## config.mk

```make
export PLATFORM = asap7
export DESIGN_NAME = fpu_result_arbiter
export DESIGN_NICKNAME = d
export VERILOG_FILES = /design/src/rtl/fpu_result_arbiter_pkg.sv /design/src/rtl/fpu_result_arbiter_rr.sv /design/src/rtl/fpu_result_arbiter.sv
export SDC_FILE = /design/constraint.sdc
export NUM_CORES = 1
export LEC_CHECK = 0
export BUFFER_PORTS_ARGS = -buffer_cell BUFx2_ASAP7_75t_R
export CORE_MARGIN = 1
export CORE_UTILIZATION = 48
export CORNER = TC
export CTS_CLUSTER_SIZE = 30
export DETAILED_ROUTE_END_ITERATION = 10
export GPL_TIMING_DRIVEN = 0
export PLACE_DENSITY_LB_ADDON = 0.15
export SLEW_MARGIN = 10
export SYNTH_ARGS = -nofsm -noshare
export SYNTH_HDL_FRONTEND = slang
export SYNTH_SLANG_ARGS = --single-unit
```

## constraint.sdc

```tcl
# times in ps, capacitances in fF
create_clock -name clk -period 560 [get_ports clk]
set_clock_uncertainty 15 [all_clocks]
set_input_delay 140 -clock clk [delete_from_list [all_inputs] [get_ports clk]]
set_output_delay 140 -clock clk [all_outputs]
set_load 0.5 [all_outputs]
```

## src/rtl/fpu_result_arbiter_pkg.sv

```systemverilog
// Shared FPU result-path definitions.
//   - FPU_N_UNITS / FPU_UID_W : default number of execution sub-units and id width
//   - FPU_UNIT_*              : index of each sub-unit on the result arbiter
//   - fpu_result_t            : one buffered result (value, exception flags, source unit)
package fpu_result_arbiter_pkg;

    localparam int FPU_N_UNITS  = 6;
    localparam int FPU_UID_W    = $clog2(FPU_N_UNITS);
    localparam int FPU_FLAGS_W  = 5;

    // Result-port index of each execution sub-unit.
    localparam int FPU_UNIT_SGN = 0;
    localparam int FPU_UNIT_ADD = 1;
    localparam int FPU_UNIT_MUL = 2;
    localparam int FPU_UNIT_CLS = 3;
    localparam int FPU_UNIT_DIV = 4;
    localparam int FPU_UNIT_CVT = 5;

    typedef struct packed {
        logic [31:0]            value;
        logic [FPU_FLAGS_W-1:0] fflags;   // NV, DZ, OF, UF, NX
        logic [FPU_UID_W-1:0]   unit_id;
    } fpu_result_t;

endpackage

```

## src/rtl/fpu_result_arbiter_rr.sv

```systemverilog
// Round-robin arbiter, reusable for any request vector.
// Ports:
//   enable      : arbitration allowed this cycle (no grant when low)
//   req         : request vector, one bit per requester
//   ptr         : highest-priority requester index (0..N-1)
//   grant       : one-hot grant (all zero when nothing granted)
//   grant_idx   : binary index of the granted requester
//   grant_valid : a grant was issued
module rr_arbiter #(
    parameter int N = 4,
    parameter int W = $clog2(N)
) (
    input  logic         enable,
    input  logic [N-1:0] req,
    input  logic [W-1:0] ptr,
    output logic [N-1:0] grant,
    output logic [W-1:0] grant_idx,
    output logic         grant_valid
);

    logic [W-1:0] cand_s;

    // Scan requesters starting at ptr, wrapping at N (N need not be a power of two).
    always_comb begin
        grant       = '0;
        grant_idx   = '0;
        grant_valid = 1'b0;
        cand_s      = '0;
        if (enable) begin
            for (int k = 0; k < N; k++) begin
                cand_s = W'(((int'(ptr) + k) >= N) ? (int'(ptr) + k - N) : (int'(ptr) + k));
                if (req[cand_s] && !grant_valid) begin
                    grant[cand_s] = 1'b1;
                    grant_idx     = cand_s;
                    grant_valid   = 1'b1;
                end else begin
                    grant_valid = grant_valid;
                end
            end
        end else begin
            grant_valid = 1'b0;
        end
    end

endmodule

```

## src/rtl/fpu_result_arbiter.sv

```systemverilog
// Collects results from the FPU execution sub-units, arbitrates round-robin,
// buffers them in a small FIFO and presents one ordered stream to writeback.
// Ports:
//   clk, reset (async, active-high), flush (sync pipeline flush)
//   unit_valid/unit_ready/unit_data/unit_fflags : per-unit result handshake
//   valid_out/ready_in                          : writeback handshake
//   float_out/fflags_out/unit_id_out            : head result (registered, zero when empty)
module fpu_result_arbiter
    import fpu_result_arbiter_pkg::*;
#(
    parameter int N_UNITS = 6,
    parameter int DEPTH   = 2,
    parameter int ID_W    = $clog2(N_UNITS)
) (
    input  logic                    clk,
    input  logic                    reset,
    input  logic                    flush,
    input  logic [N_UNITS-1:0]      unit_valid,
    output logic [N_UNITS-1:0]      unit_ready,
    input  logic [N_UNITS-1:0][31:0] unit_data,
    input  logic [N_UNITS-1:0][4:0] unit_fflags,
    output logic                    valid_out,
    input  logic                    ready_in,
    output logic [31:0]             float_out,
    output logic [4:0]              fflags_out,
    output logic [ID_W-1:0]         unit_id_out
);

    localparam int PTR_W = $clog2(DEPTH);
    localparam int CNT_W = $clog2(DEPTH + 1);
    localparam logic [CNT_W-1:0] CNT_ONE  = CNT_W'(1);
    localparam logic [CNT_W-1:0] CNT_FULL = CNT_W'(DEPTH);
    localparam logic [PTR_W-1:0] PTR_ONE  = PTR_W'(1);
    localparam logic [ID_W-1:0]  RR_LAST  = ID_W'(N_UNITS - 1);
    localparam logic [ID_W-1:0]  RR_ONE   = ID_W'(1);

    fpu_result_t        mem_r [DEPTH];
    logic [PTR_W-1:0]   wr_ptr_r;
    logic [PTR_W-1:0]   rd_ptr_r;
    logic [PTR_W-1:0]   rd_ptr_next_s;
    logic [CNT_W-1:0]   count_r;
    logic [CNT_W-1:0]   count_next_s;
    logic [ID_W-1:0]    rr_ptr_r;
    logic [ID_W-1:0]    rr_next_s;
    logic [ID_W-1:0]    grant_idx_s;
    logic [N_UNITS-1:0] grant_s;
    logic               grant_valid_s;
    logic               arb_en_s;
    logic               push_s;
    logic               pop_s;
    fpu_result_t        push_entry_s;
    fpu_result_t        head_next_s;

    logic               valid_r;
    logic [31:0]        float_r;
    logic [4:0]         fflags_r;
    logic [ID_W-1:0]    unit_id_r;

    // No unit may be accepted during reset, flush or while the FIFO is full
    // (a same-cycle pop does not free a slot for a push).
    always_comb begin
        if (reset) begin
            arb_en_s = 1'b0;
        end else if (flush) begin
            arb_en_s = 1'b0;
        end else if (count_r == CNT_FULL) begin
            arb_en_s = 1'b0;
        end else begin
            arb_en_s = 1'b1;
        end
    end

    rr_arbiter #(
        .N (N_UNITS),
        .W (ID_W)
    ) u_rr (
        .enable      (arb_en_s),
        .req         (unit_valid),
        .ptr         (rr_ptr_r),
        .grant       (grant_s),
        .grant_idx   (grant_idx_s),
        .grant_valid (grant_valid_s)
    );

    // unit_ready is the grant alone: nothing from writeback reaches the units.
    assign unit_ready = grant_s;
    assign push_s     = grant_valid_s;
    assign pop_s      = valid_r && ready_in && !flush;

    assign push_entry_s = '{value:   unit_data[grant_idx_s],
                            fflags:  unit_fflags[grant_idx_s],
                            unit_id: FPU_UID_W'(grant_idx_s)};

    // Priority pointer after a grant, wrapped explicitly for non-power-of-two unit counts.
    always_comb begin
        if (grant_idx_s == RR_LAST) begin
            rr_next_s = '0;
        end else begin
            rr_next_s = grant_idx_s + RR_ONE;
        end
    end

    // Next occupancy and read pointer; the output registers are loaded from these.
    always_comb begin
        count_next_s  = count_r;
        rd_ptr_next_s = rd_ptr_r;
        if (flush) begin
            count_next_s  = '0;
            rd_ptr_next_s = '0;
        end else begin
            case ({push_s, pop_s})
                2'b10: count_next_s = count_r + CNT_ONE;
                2'b01: begin
                    count_next_s  = count_r - CNT_ONE;
                    rd_ptr_next_s = rd_ptr_r + PTR_ONE;
                end
                2'b11: rd_ptr_next_s = rd_ptr_r + PTR_ONE;
                default: count_next_s = count_r;
            endcase
        end
    end

    // Next head entry; bypass the write when the pushed entry becomes the head
    // (push into empty FIFO, or push+pop with one entry left).
    always_comb begin
        if (push_s && (wr_ptr_r == rd_ptr_next_s)) begin
            head_next_s = push_entry_s;
        end else begin
            head_next_s = mem_r[rd_ptr_next_s];
        end
    end

    // FIFO pointers, occupancy and round-robin pointer (rr_ptr survives flush).
    always_ff @(posedge clk or posedge reset) begin
        if (reset) begin
            count_r  <= '0;
            rd_ptr_r <= '0;
            wr_ptr_r <= '0;
            rr_ptr_r <= '0;
        end else if (flush) begin
            count_r  <= '0;
            rd_ptr_r <= '0;
            wr_ptr_r <= '0;
        end else begin
            count_r  <= count_next_s;
            rd_ptr_r <= rd_ptr_next_s;
            if (push_s) begin
                wr_ptr_r <= wr_ptr_r + PTR_ONE;
                rr_ptr_r <= rr_next_s;
            end
        end
    end

    // Result storage; no reset needed since entries are only read when counted.
    always_ff @(posedge clk) begin
        if (push_s) begin
            mem_r[wr_ptr_r] <= push_entry_s;
        end
    end

    // Registered writeback outputs, zero whenever the FIFO will be empty.
    always_ff @(posedge clk or posedge reset) begin
        if (reset) begin
            valid_r   <= 1'b0;
            float_r   <= 32'h0000_0000;
            fflags_r  <= 5'b00000;
            unit_id_r <= '0;
        end else if (count_next_s != '0) begin
            valid_r   <= 1'b1;
            float_r   <= head_next_s.value;
            fflags_r  <= head_next_s.fflags;
            unit_id_r <= ID_W'(head_next_s.unit_id);
        end else begin
            valid_r   <= 1'b0;
            float_r   <= 32'h0000_0000;
            fflags_r  <= 5'b00000;
            unit_id_r <= '0;
        end
    end

    assign valid_out   = valid_r;
    assign float_out   = float_r;
    assign fflags_out  = fflags_r;
    assign unit_id_out = unit_id_r;

endmodule
```

==> flow_summary.ini, run 1 <==
[run_status]
status = finished with violations
violations = setup timing

[setup_path]
critPathBufInv = 4
critPathRequiredTime_ps = 405
crit_path_end_kind = primary output
crit_path_max_fanout = 6
critPathArrivalTime_ps = 479
start_kind = flip-flop
critPathKind = flip-flop to primary output
slowest_delay_ps = 81
cp_slowest_cell = DFFASRHQNx1
crit_chain = INVx2 -> OA211x2 -> AO221x1 -> OAI21x1 -> BUFx3 -> AND3x1 -> AO221x1 -> OAI21x1 -> BUFx6f -> AND3x4 -> BUFx6f
cp_top_family = compound AO/OA/AOI/OAI gates

[die]
chipWidth_um = 18.57
die_h_um = 18.57
core_um2 = 272.2
start_util_pct = 48.45
rows = 61
die_area_um2 = 345.0
num_io_pins = 279

[clocking]
cts_sinks = 128
clockRootBuffer = BUFx4
clkTransAtPathRegs_ps = 16
cts_made_buffers = 17
cts_hold_buf = 0
cts_tree = built
cts_max_level = 4
clk_latency_ps = 84
clockBufferDepth = 2

[timing]
period_needed_ps = 634.2
rsz0062_at_grt = true
setup_viol = 13
worst_slew_pin_slew_ps = 95.57
setup_slack_ps = -74.18
timing.final.hold_violations = 0
slew_viol_final = 0
fmax_mhz = 1577
whs_ps = 37.83
maxSlewHeadroom_pct = 70.13
period_share_pct = 113.2

[power_and_ir_drop]
p_clk_share_pct = 12.3
leakage_nw = 143.8
pwr-share-seq_pct = 21.1
ir_drop_uv = 5440
p_per_area_nw_per_um2 = 14510
power_switching_w = 0.0009799
pwr-share-comb_pct = 66.6
swShare_pct = 39.79
internal_power_w = 0.001483

[placement]
place_congestion = 0.5924
dp_slack_ps = -99.43
port_buffers = 278
place_area_um2 = 158.5
dp_hpwl_mm = 2.974
post-place-cells = 1450

[grt]
grt_pass1_wl_mm = 5.534
overflow = 0
grt_pass1_vias = 10580
grt_usage_pct = 12.76
grt_max_degree = 31

[routing]
vias = 11560
viasPerCell = 7.577
ant_nets = 0
drc = 0
routed_wl_mm = 3.757
first_iter_violations = 314
drt_pass1_iterations = 5
wl_per_cell_um = 2.464

[synth]
synth.distinct_cells = 41
ys_warn_count = 1
syn_area_um2 = 131.9
synth-main-ff-cell = DFFHQNx1
ys_ff_latch = 128
ys_seq_area_share_pct = 31.49
syn_inst = 1002
syn_area_per_cell_um2 = 0.1316
synth-async-reset-ratio_pct = 37.50

[finish]
mostFrequentLayoutCells = BUFx2 (345), NAND2x1 (124), OA21x2 (89), AND2x2 (88), AO21x1 (86)
nNetsFinal = 1622
area_growth_syn_to_layout_pct = 28.67
n_antenna_cell = 0
layout-drive-gt1-share_pct = 56.02
layout_commonest_cell = BUFx2
final_area_um2 = 169.7
utilization_pct = 62.34
stdcell_count = 1525

[hold_path]
hp-class = flip-flop to flip-flop

[run]
drv_cap = 0
-- worst paths after layout --
check	startpoint	end	slack, ps	cells after the start
worst max-delay path	rr_ptr_r[0]	unit_ready[1]	-74	11
worst min-delay path	mem_r[1][39]	mem_r[1][39]	38	1
worst max register to register	rr_ptr_r[0]	fflags_out[4]	-5	15
worst min register to register	mem_r[1][39]	mem_r[1][39]	38	1
max in group asynchronous	reset	float_out[6]	385	3
min in group asynchronous	reset	unit_id_out[1]	61	2
-- cell usage after synthesis, drive strengths merged (3+ instances only) --
cell | count | area (µm²)
NAND2 | 124 | 10.85
BUF | 101 | 7.844
AND2 | 90 | 7.873
AO21 | 90 | 7.873
OA21 | 89 | 9.083
DFFHQN | 80 | 23.33
OA211 | 80 | 9.331
AO221 | 75 | 10.94
INV | 54 | 2.449
AND3 | 51 | 4.461
DFFASRHQN | 48 | 18.20
AO31 | 40 | 9.331
NOR2 | 16 | 1.400
AOI21 | 9 | 1.050
XNOR2 | 7 | 1.137
AOI22 | 6 | 0.8748
OR2 | 6 | 0.5249
AO32 | 5 | 0.5832
OAI21 | 5 | 0.5832
AND5 | 3 | 0.6998
AOI211 | 3 | 0.5249
AOI221 | 3 | 0.6124
-- cells by family after synthesis --
logic type / after synthesis / synth area share, %
adders and majority gates: 1 / 0.09951
AOI/OAI and AO/OA: 412 / 39.45
other: 1 / 0.03317
xor gates and xnor gates: 7 / 0.8625
DFF: 128 / 31.49
buffers and inverters: 155 / 7.806
and+or+nand+nor: 298 / 20.26
-- cell type report --
type | count | area [µm²]
sequential | 128 | 41.52
tie | 48 | 2.100
timing repair buffer | 326 | 25.41
fill | 1500 | 102.5
clock inverter | 8 | 0.7436
tap | 122 | 3.558
clock buffer | 24 | 4.855
buffer | 97 | 8.631
inverter | 54 | 2.464
multi-input combinational | 718 | 80.38
-- through the flow --
stage,TNS [ps],power (W)
after floorplan,-30.58,0.001705
after global placement,-3915,0.001934
after detailed placement,-4208,0.001946
after CTS,-411.8,0.002327
after global routing,-632.7,0.002537
final,-422.1,0.002463
-- repair_timing --
item,CTS,global route
setup buffers,31,15
pin swaps,16,15
setup endpoints to repair,37,118
cloned,0,2
gates resized for setup,31,25
-- routing by layer --
layer  GRT usage [%]  wire [µm]
M7                 0          0
M6                 0          0
M5             3.879        177
M4             6.376        555
M3             24.55       1718
M2             28.01       1306
-- registers in the layout (all words and copies together) (netlist names) --
name	cells
count_r	2
fflags_out	5
float_out	32
mem_r	80
rd_ptr_r	1
rr_ptr_r	3
unit_id_out	3
valid_out	1
wr_ptr_r	1
-- power groups by stage --
stage | combinational, W | clock [W] | sequential (W)
6_report | 0.00164 | 0.000303 | 0.000520
5_1_grt | 0.00170 | 0.000312 | 0.000526
4_1_cts | 0.00150 | 0.000304 | 0.000520
3_5_place_dp | 0.00142 | 0 | 0.000527
3_3_place_gp | 0.00141 | 0 | 0.000527
2_1_floorplan | 0.00118 | 0 | 0.000520
No activity file was read; power rests on OpenSTA's default activity.
==> run 2: changes to the inputs <==
==> constraint.sdc (replaced) <==
# times in ps, capacitances in fF
create_clock -name clk -period 640 [get_ports clk]
set_clock_uncertainty 15 [all_clocks]
set_input_delay 160 -clock clk [delete_from_list [all_inputs] [get_ports clk]]
set_output_delay 160 -clock clk [all_outputs]
set_load 0.5 [all_outputs]
==> flow_summary.ini, run 2 (synthesized netlist as in run 1, its figures left out) <==
[run_status]
status = finished with violations
violations = setup timing

[timing]
slew_viol_final = 0
period_needed_ps = 652.2
maxSlewHeadroom_pct = 67.51
period_share_pct = 101.9
tns_ps = -33.51
whs_ps = 37.53
timing.final.hold_violations = 0
rsz0062_at_grt = true
worst_slew_pin_slew_ps = 104.0
fmax_mhz = 1533
setup_viol = 6
setup_slack_ps = -12.15

[setup_path]
regToRegSetupSlack_ps = 84
critPathKind = flip-flop to primary output
r2r_end = float_out[25]
crit_path_max_fanout = 7
rr_worst_depth = 15
critPathArrivalTime_ps = 477
critPathBufInv = 4
r2r-start = rr_ptr_r[1]
cp_top_family = compound AO/OA/AOI/OAI gates
slowest_delay_ps = 78
startpoint = rr_ptr_r[1]
critPathRequiredTime_ps = 465
cp-endpoint = unit_ready[1]
crit_path_end_kind = primary output
crit_top_cell = BUFx6f
cp_slowest_cell = DFFASRHQNx1
start_kind = flip-flop
crit_chain = INVx2 -> AND2x2 -> AO221x1 -> OAI21x1 -> BUFx6f -> AND3x4 -> AO221x1 -> OAI21x1 -> BUFx6f -> AND3x4 -> BUFx6f
cp.depth = 11

[clocking]
cts_hold_buf = 0
clockBufferDepth = 2
cts_sinks = 128
clockRootBuffer = BUFx4
cts_made_buffers = 17
clkTransAtPathRegs_ps = 16
cts_tree = built
cts_max_level = 4
clk_latency_ps = 84

[placement]
place_congestion = 0.6141
place_area_um2 = 158.1
dp_hpwl_mm = 2.969
port_buffers = 278

[grt]
grt_usage_pct = 12.66
grt_busiest_layer = M2
grt_pass1_vias = 10620
overflow = 0
grt_pass1_wl_mm = 5.490
use_m2_pct = 27.22
use_m3_pct = 24.50
use_m4_pct = 6.627
grt_max_degree = 30

[power_and_ir_drop]
ir_drop_uv = 4759
leakage_nw = 141.4
p_per_area_nw_per_um2 = 12210

[finish]
layout_commonest_cell = BUFx2
nFillCells = 1614
final_area_um2 = 168.7
nNetsFinal = 1623
utilization_pct = 62.00
layout-drive-gt1-share_pct = 56.20
n_antenna_cell = 0
largest_register_ffs = 80
mostFrequentLayoutCells = BUFx2 (360), NAND2x1 (122), OA21x2 (89), AO21x1 (87), AND2x2 (87)
top_register = mem_r
area_growth_syn_to_layout_pct = 27.95

[die]
die_area_um2 = 345.0
rows = 61
start_util_pct = 48.45
chipWidth_um = 18.57
die_h_um = 18.57
num_io_pins = 279
core_um2 = 272.2

[run]
drv_cap = 0

[routing]
wl_per_cell_um = 2.448
drc = 0
ant_nets = 0
viasPerCell = 7.452
drt_pass1_iterations = 7
vias = 11370
first_iter_violations = 305
routed_wl_mm = 3.736

[hold_path]
hp-class = flip-flop to flip-flop
-- run 2: changes by cell type in the layout (fill, tap and decap cells not counted), sizes merged --
cell  change
BUF       +3
INV       -2
-- run 2: report_power, final --
group	switching [W]	internal, W	total (W)
Combinational	0.000682	0.000681	0.00136
Clock	0.0000961	0.000148	0.000244
Sequential	0.0000583	0.000395	0.000454
-- run 2: timing repair --
action	in CTS	in global routing
pin swaps	17	9
cloned	0	1
gates resized for setup	28	9
setup buffers	37	10
setup endpoints to repair	6	6
hold endpoints to repair	0	0
-- run 2: worst min path at each step --
stage                               to  slack (ps)          from  depth (start not counted)
final                     mem_r[1][39]          38  mem_r[1][39]                          1
after floorplan           mem_r[1][39]          35  mem_r[1][39]                          1
after global placement    mem_r[1][39]          37  mem_r[1][39]                          1
after global routing      mem_r[1][39]          38  mem_r[1][39]                          1
after CTS                 mem_r[1][39]          37  mem_r[1][39]                          1
after detailed placement  mem_r[1][39]          37  mem_r[1][39]                          1
-- run 2: layout make-up --
class	count	area, µm²	share of cell area, %
tie cells	48	2.100	1.244
flip-flops and latches	128	41.52	24.61
multi-input cells	718	80.77	47.87
well taps	122	3.558	2.109
clock inverters	6	0.5249	0.3111
clock buffers	26	4.607	2.731
plain buffers	97	7.961	4.718
inverters	54	2.464	1.460
repair buffers	327	25.21	14.94
-- run 2: metrics by stage --
step / cells / power, W / setup slack [ps]
detailed placement: 1450 / 0.001687 / -78.35
finish: 1526 / 0.002061 / -12.15
floorplan: 1049 / 0.001480 / 9.364
CTS: 1515 / 0.002013 / -11.90
global placement: 1449 / 0.001679 / -77.15
global route: 1526 / 0.002123 / -22.06
-- run 2: metal layers --
layer | share of wire [%] | routed length, µm | up-vias
M5 | 4.8 | 181 | 4
M6 | 0 | 0 | 0
M1 | - | - | 4378
M3 | 46 | 1702 | 884
M7 | 0 | 0 | -
M2 | 34 | 1263 | 5929
M4 | 16 | 588 | 177
==> run 3: changes to the inputs <==
--- a/config.mk
+++ b/config.mk
@@ -16,4 +16,6 @@
 export SLEW_MARGIN = 10
 export SYNTH_ARGS = -nofsm -noshare
 export SYNTH_HDL_FRONTEND = slang
+export SYNTH_HIERARCHICAL = 1
+export SYNTH_MINIMUM_KEEP_SIZE = 0
 export SYNTH_SLANG_ARGS = --single-unit
==> flow_summary.ini, run 3 <==
[synth]
ys_warn_count = 33
ys_ff_latch = 128
synthTopCellsByArea = DFFHQNx1 (18%), DFFASRHQNx1 (14%), AO21x1 (11%)
synth_top_cell_by_area = DFFHQNx1
ys_seq_area_share_pct = 31.80
synth_top_area_share_pct = 17.87
synth-main-ff-cell = DFFHQNx1
syn_inst = 1038
synth-async-reset-ratio_pct = 37.50
syn_area_um2 = 130.6
synth.distinct_cells = 45
syn_area_per_cell_um2 = 0.1258
synthTopCellsByCount = AO21x1 (169), AND2x2 (130), OA21x2 (90)
synthMostInstantiatedCell = AO21x1

[finish]
final_area_um2 = 162.9
layout-drive-gt1-share_pct = 53.90
layout_commonest_cell = BUFx2
multi_input_area_um2 = 77.30
mostFrequentLayoutCells = BUFx2 (333), AO21x1 (169), AND2x2 (130), OA21x2 (90), NAND2x1 (88)
n_antenna_cell = 0
largest_register_ffs = 80
nNetsFinal = 1616
utilization_pct = 61.26
regArea_um2 = 41.52
area_growth_syn_to_layout_pct = 24.78
top_register = mem_r
nFillCells = 1605

[setup_path]
crit_path_max_fanout = 10
crit_path_end_kind = primary output
critPathArrivalTime_ps = 453
critPathKind = flip-flop to primary output
start_kind = flip-flop
critPathRequiredTime_ps = 465

[timing]
worst_slew_pin_slew_ps = 236.0
period_needed_ps = 627.9
setup_viol = 0
slew_viol_final = 0
rsz0062_at_grt = false
timing.final.hold_violations = 0
maxSlewHeadroom_pct = 26.24
period_share_pct = 98.11
fmax_mhz = 1593
setup_slack_ps = 12.10

[routing]
routed_wl_mm = 3.664
wl_per_cell_um = 2.415
ant_nets = 0
drc = 0
viasPerCell = 7.425
first_iter_violations = 194
drt_pass1_iterations = 6
vias = 11260

[clocking]
clkTransAtPathRegs_ps = 16
cts_hold_buf = 0
cts_tree = built
clockRootBuffer = BUFx4
clockBufferDepth = 2
cts_sinks = 128
cts_made_buffers = 17
clk_latency_ps = 85
cts_max_level = 4

[die]
die_area_um2 = 342.0
core_um2 = 265.9
rows = 60
die_h_um = 18.49
num_io_pins = 279
start_util_pct = 49.10
chipWidth_um = 18.49

[run]
drv_cap = 0

[grt]
grt_max_degree = 50
grt_usage_pct = 12.72
grt_pass1_wl_mm = 5.577
grt_pass1_vias = 10430
overflow = 0

[placement]
dp_slack_ps = -24.71
place_area_um2 = 156.4
port_buffers = 278
place_congestion = 0.5614
dp_hpwl_mm = 2.762

[hold_path]
hp-class = flip-flop to flip-flop

[power_and_ir_drop]
leakage_nw = 143.3
finalPower_w = 0.001698
p_per_area_nw_per_um2 = 10420
ir_drop_uv = 3733

[run_status]
status = completed
-- run 3: power breakdown --
part           switching, W  internal [W]
logic              0.000453      0.000511
clock network      0.000117      0.000147
registers         0.0000707      0.000398
-- run 3: layer usage --
layer,up-vias,GRT usage [%],wire [µm],share of wire [%]
M5,0,3.569,163,4.4
M2,5930,29.58,1307,36
M1,4349,-,-,-
M4,147,5.019,523,14
M3,838,24.32,1669,46
M7,-,0,0,0
M6,0,0,0,0
-- run 3: layout make-up --
class / instances / share of cell area, %
Multi-Input combinational cell: 754 / 47.45
Sequential cell: 128 / 25.49
Timing Repair Buffer: 280 / 12.55
Buffer: 89 / 5.289
Clock buffer: 20 / 2.533
Tap cell: 120 / 2.148
Inverter: 66 / 1.915
Clock inverter: 12 / 1.342
Tie cell: 48 / 1.289
-- run 3: what timing repair did --
item                       CTS  global route
setup buffers                0             2
setup endpoints to repair    3             4
pin swaps                    0             1
gates resized for setup      2             0
-- run 3: worst max-delay path, cell delays in order, from the launching register on --
cell and delay, ps:
DFFASRHQNx1 68, INVx2 25, INVx3 20, AND2x4 25, BUFx4f 27, AOI221x1 27
AOI21x1 35, AND4x2 55, AO32x1 36, OA31x2 29, BUFx2 18
-- run 3: cells by family after synthesis --
logic type / Yosys count / synth area share, %
AOI/OAI and AO/OA: 429 / 36.42
and+or+nand+nor: 320 / 22.20
buffers and inverters: 155 / 8.956
DFF: 128 / 31.80
xor gates and xnor gates: 4 / 0.4913
adders and majority gates: 1 / 0.1005
other: 1 / 0.03350
-- run 3: final timing paths --
path	from	to	slack (ps)	cells past startpoint
min in group asynchronous	reset	float_out[29]	112	2
worst max-delay path	rr_ptr_r[1]	unit_ready[2]	12	10
worst max register to register	rr_ptr_r[1]	float_out[13]	36	15
worst min-delay path	rr_ptr_r[1]	rr_ptr_r[1]	48	1
max in group asynchronous	reset	float_out[8]	443	2
worst min register to register	rr_ptr_r[1]	rr_ptr_r[1]	48	1
-- run 3: stage by stage --
stage	hold WS, ps	setup TNS, ps	std cells
after detailed placement	43.62	-723.8	1483
after CTS	47.43	0	1515
after global routing	49.24	0	1517
after global placement	42.98	-685.0	1483
after floorplan	41.03	0	1085
final	48.19	0	1517
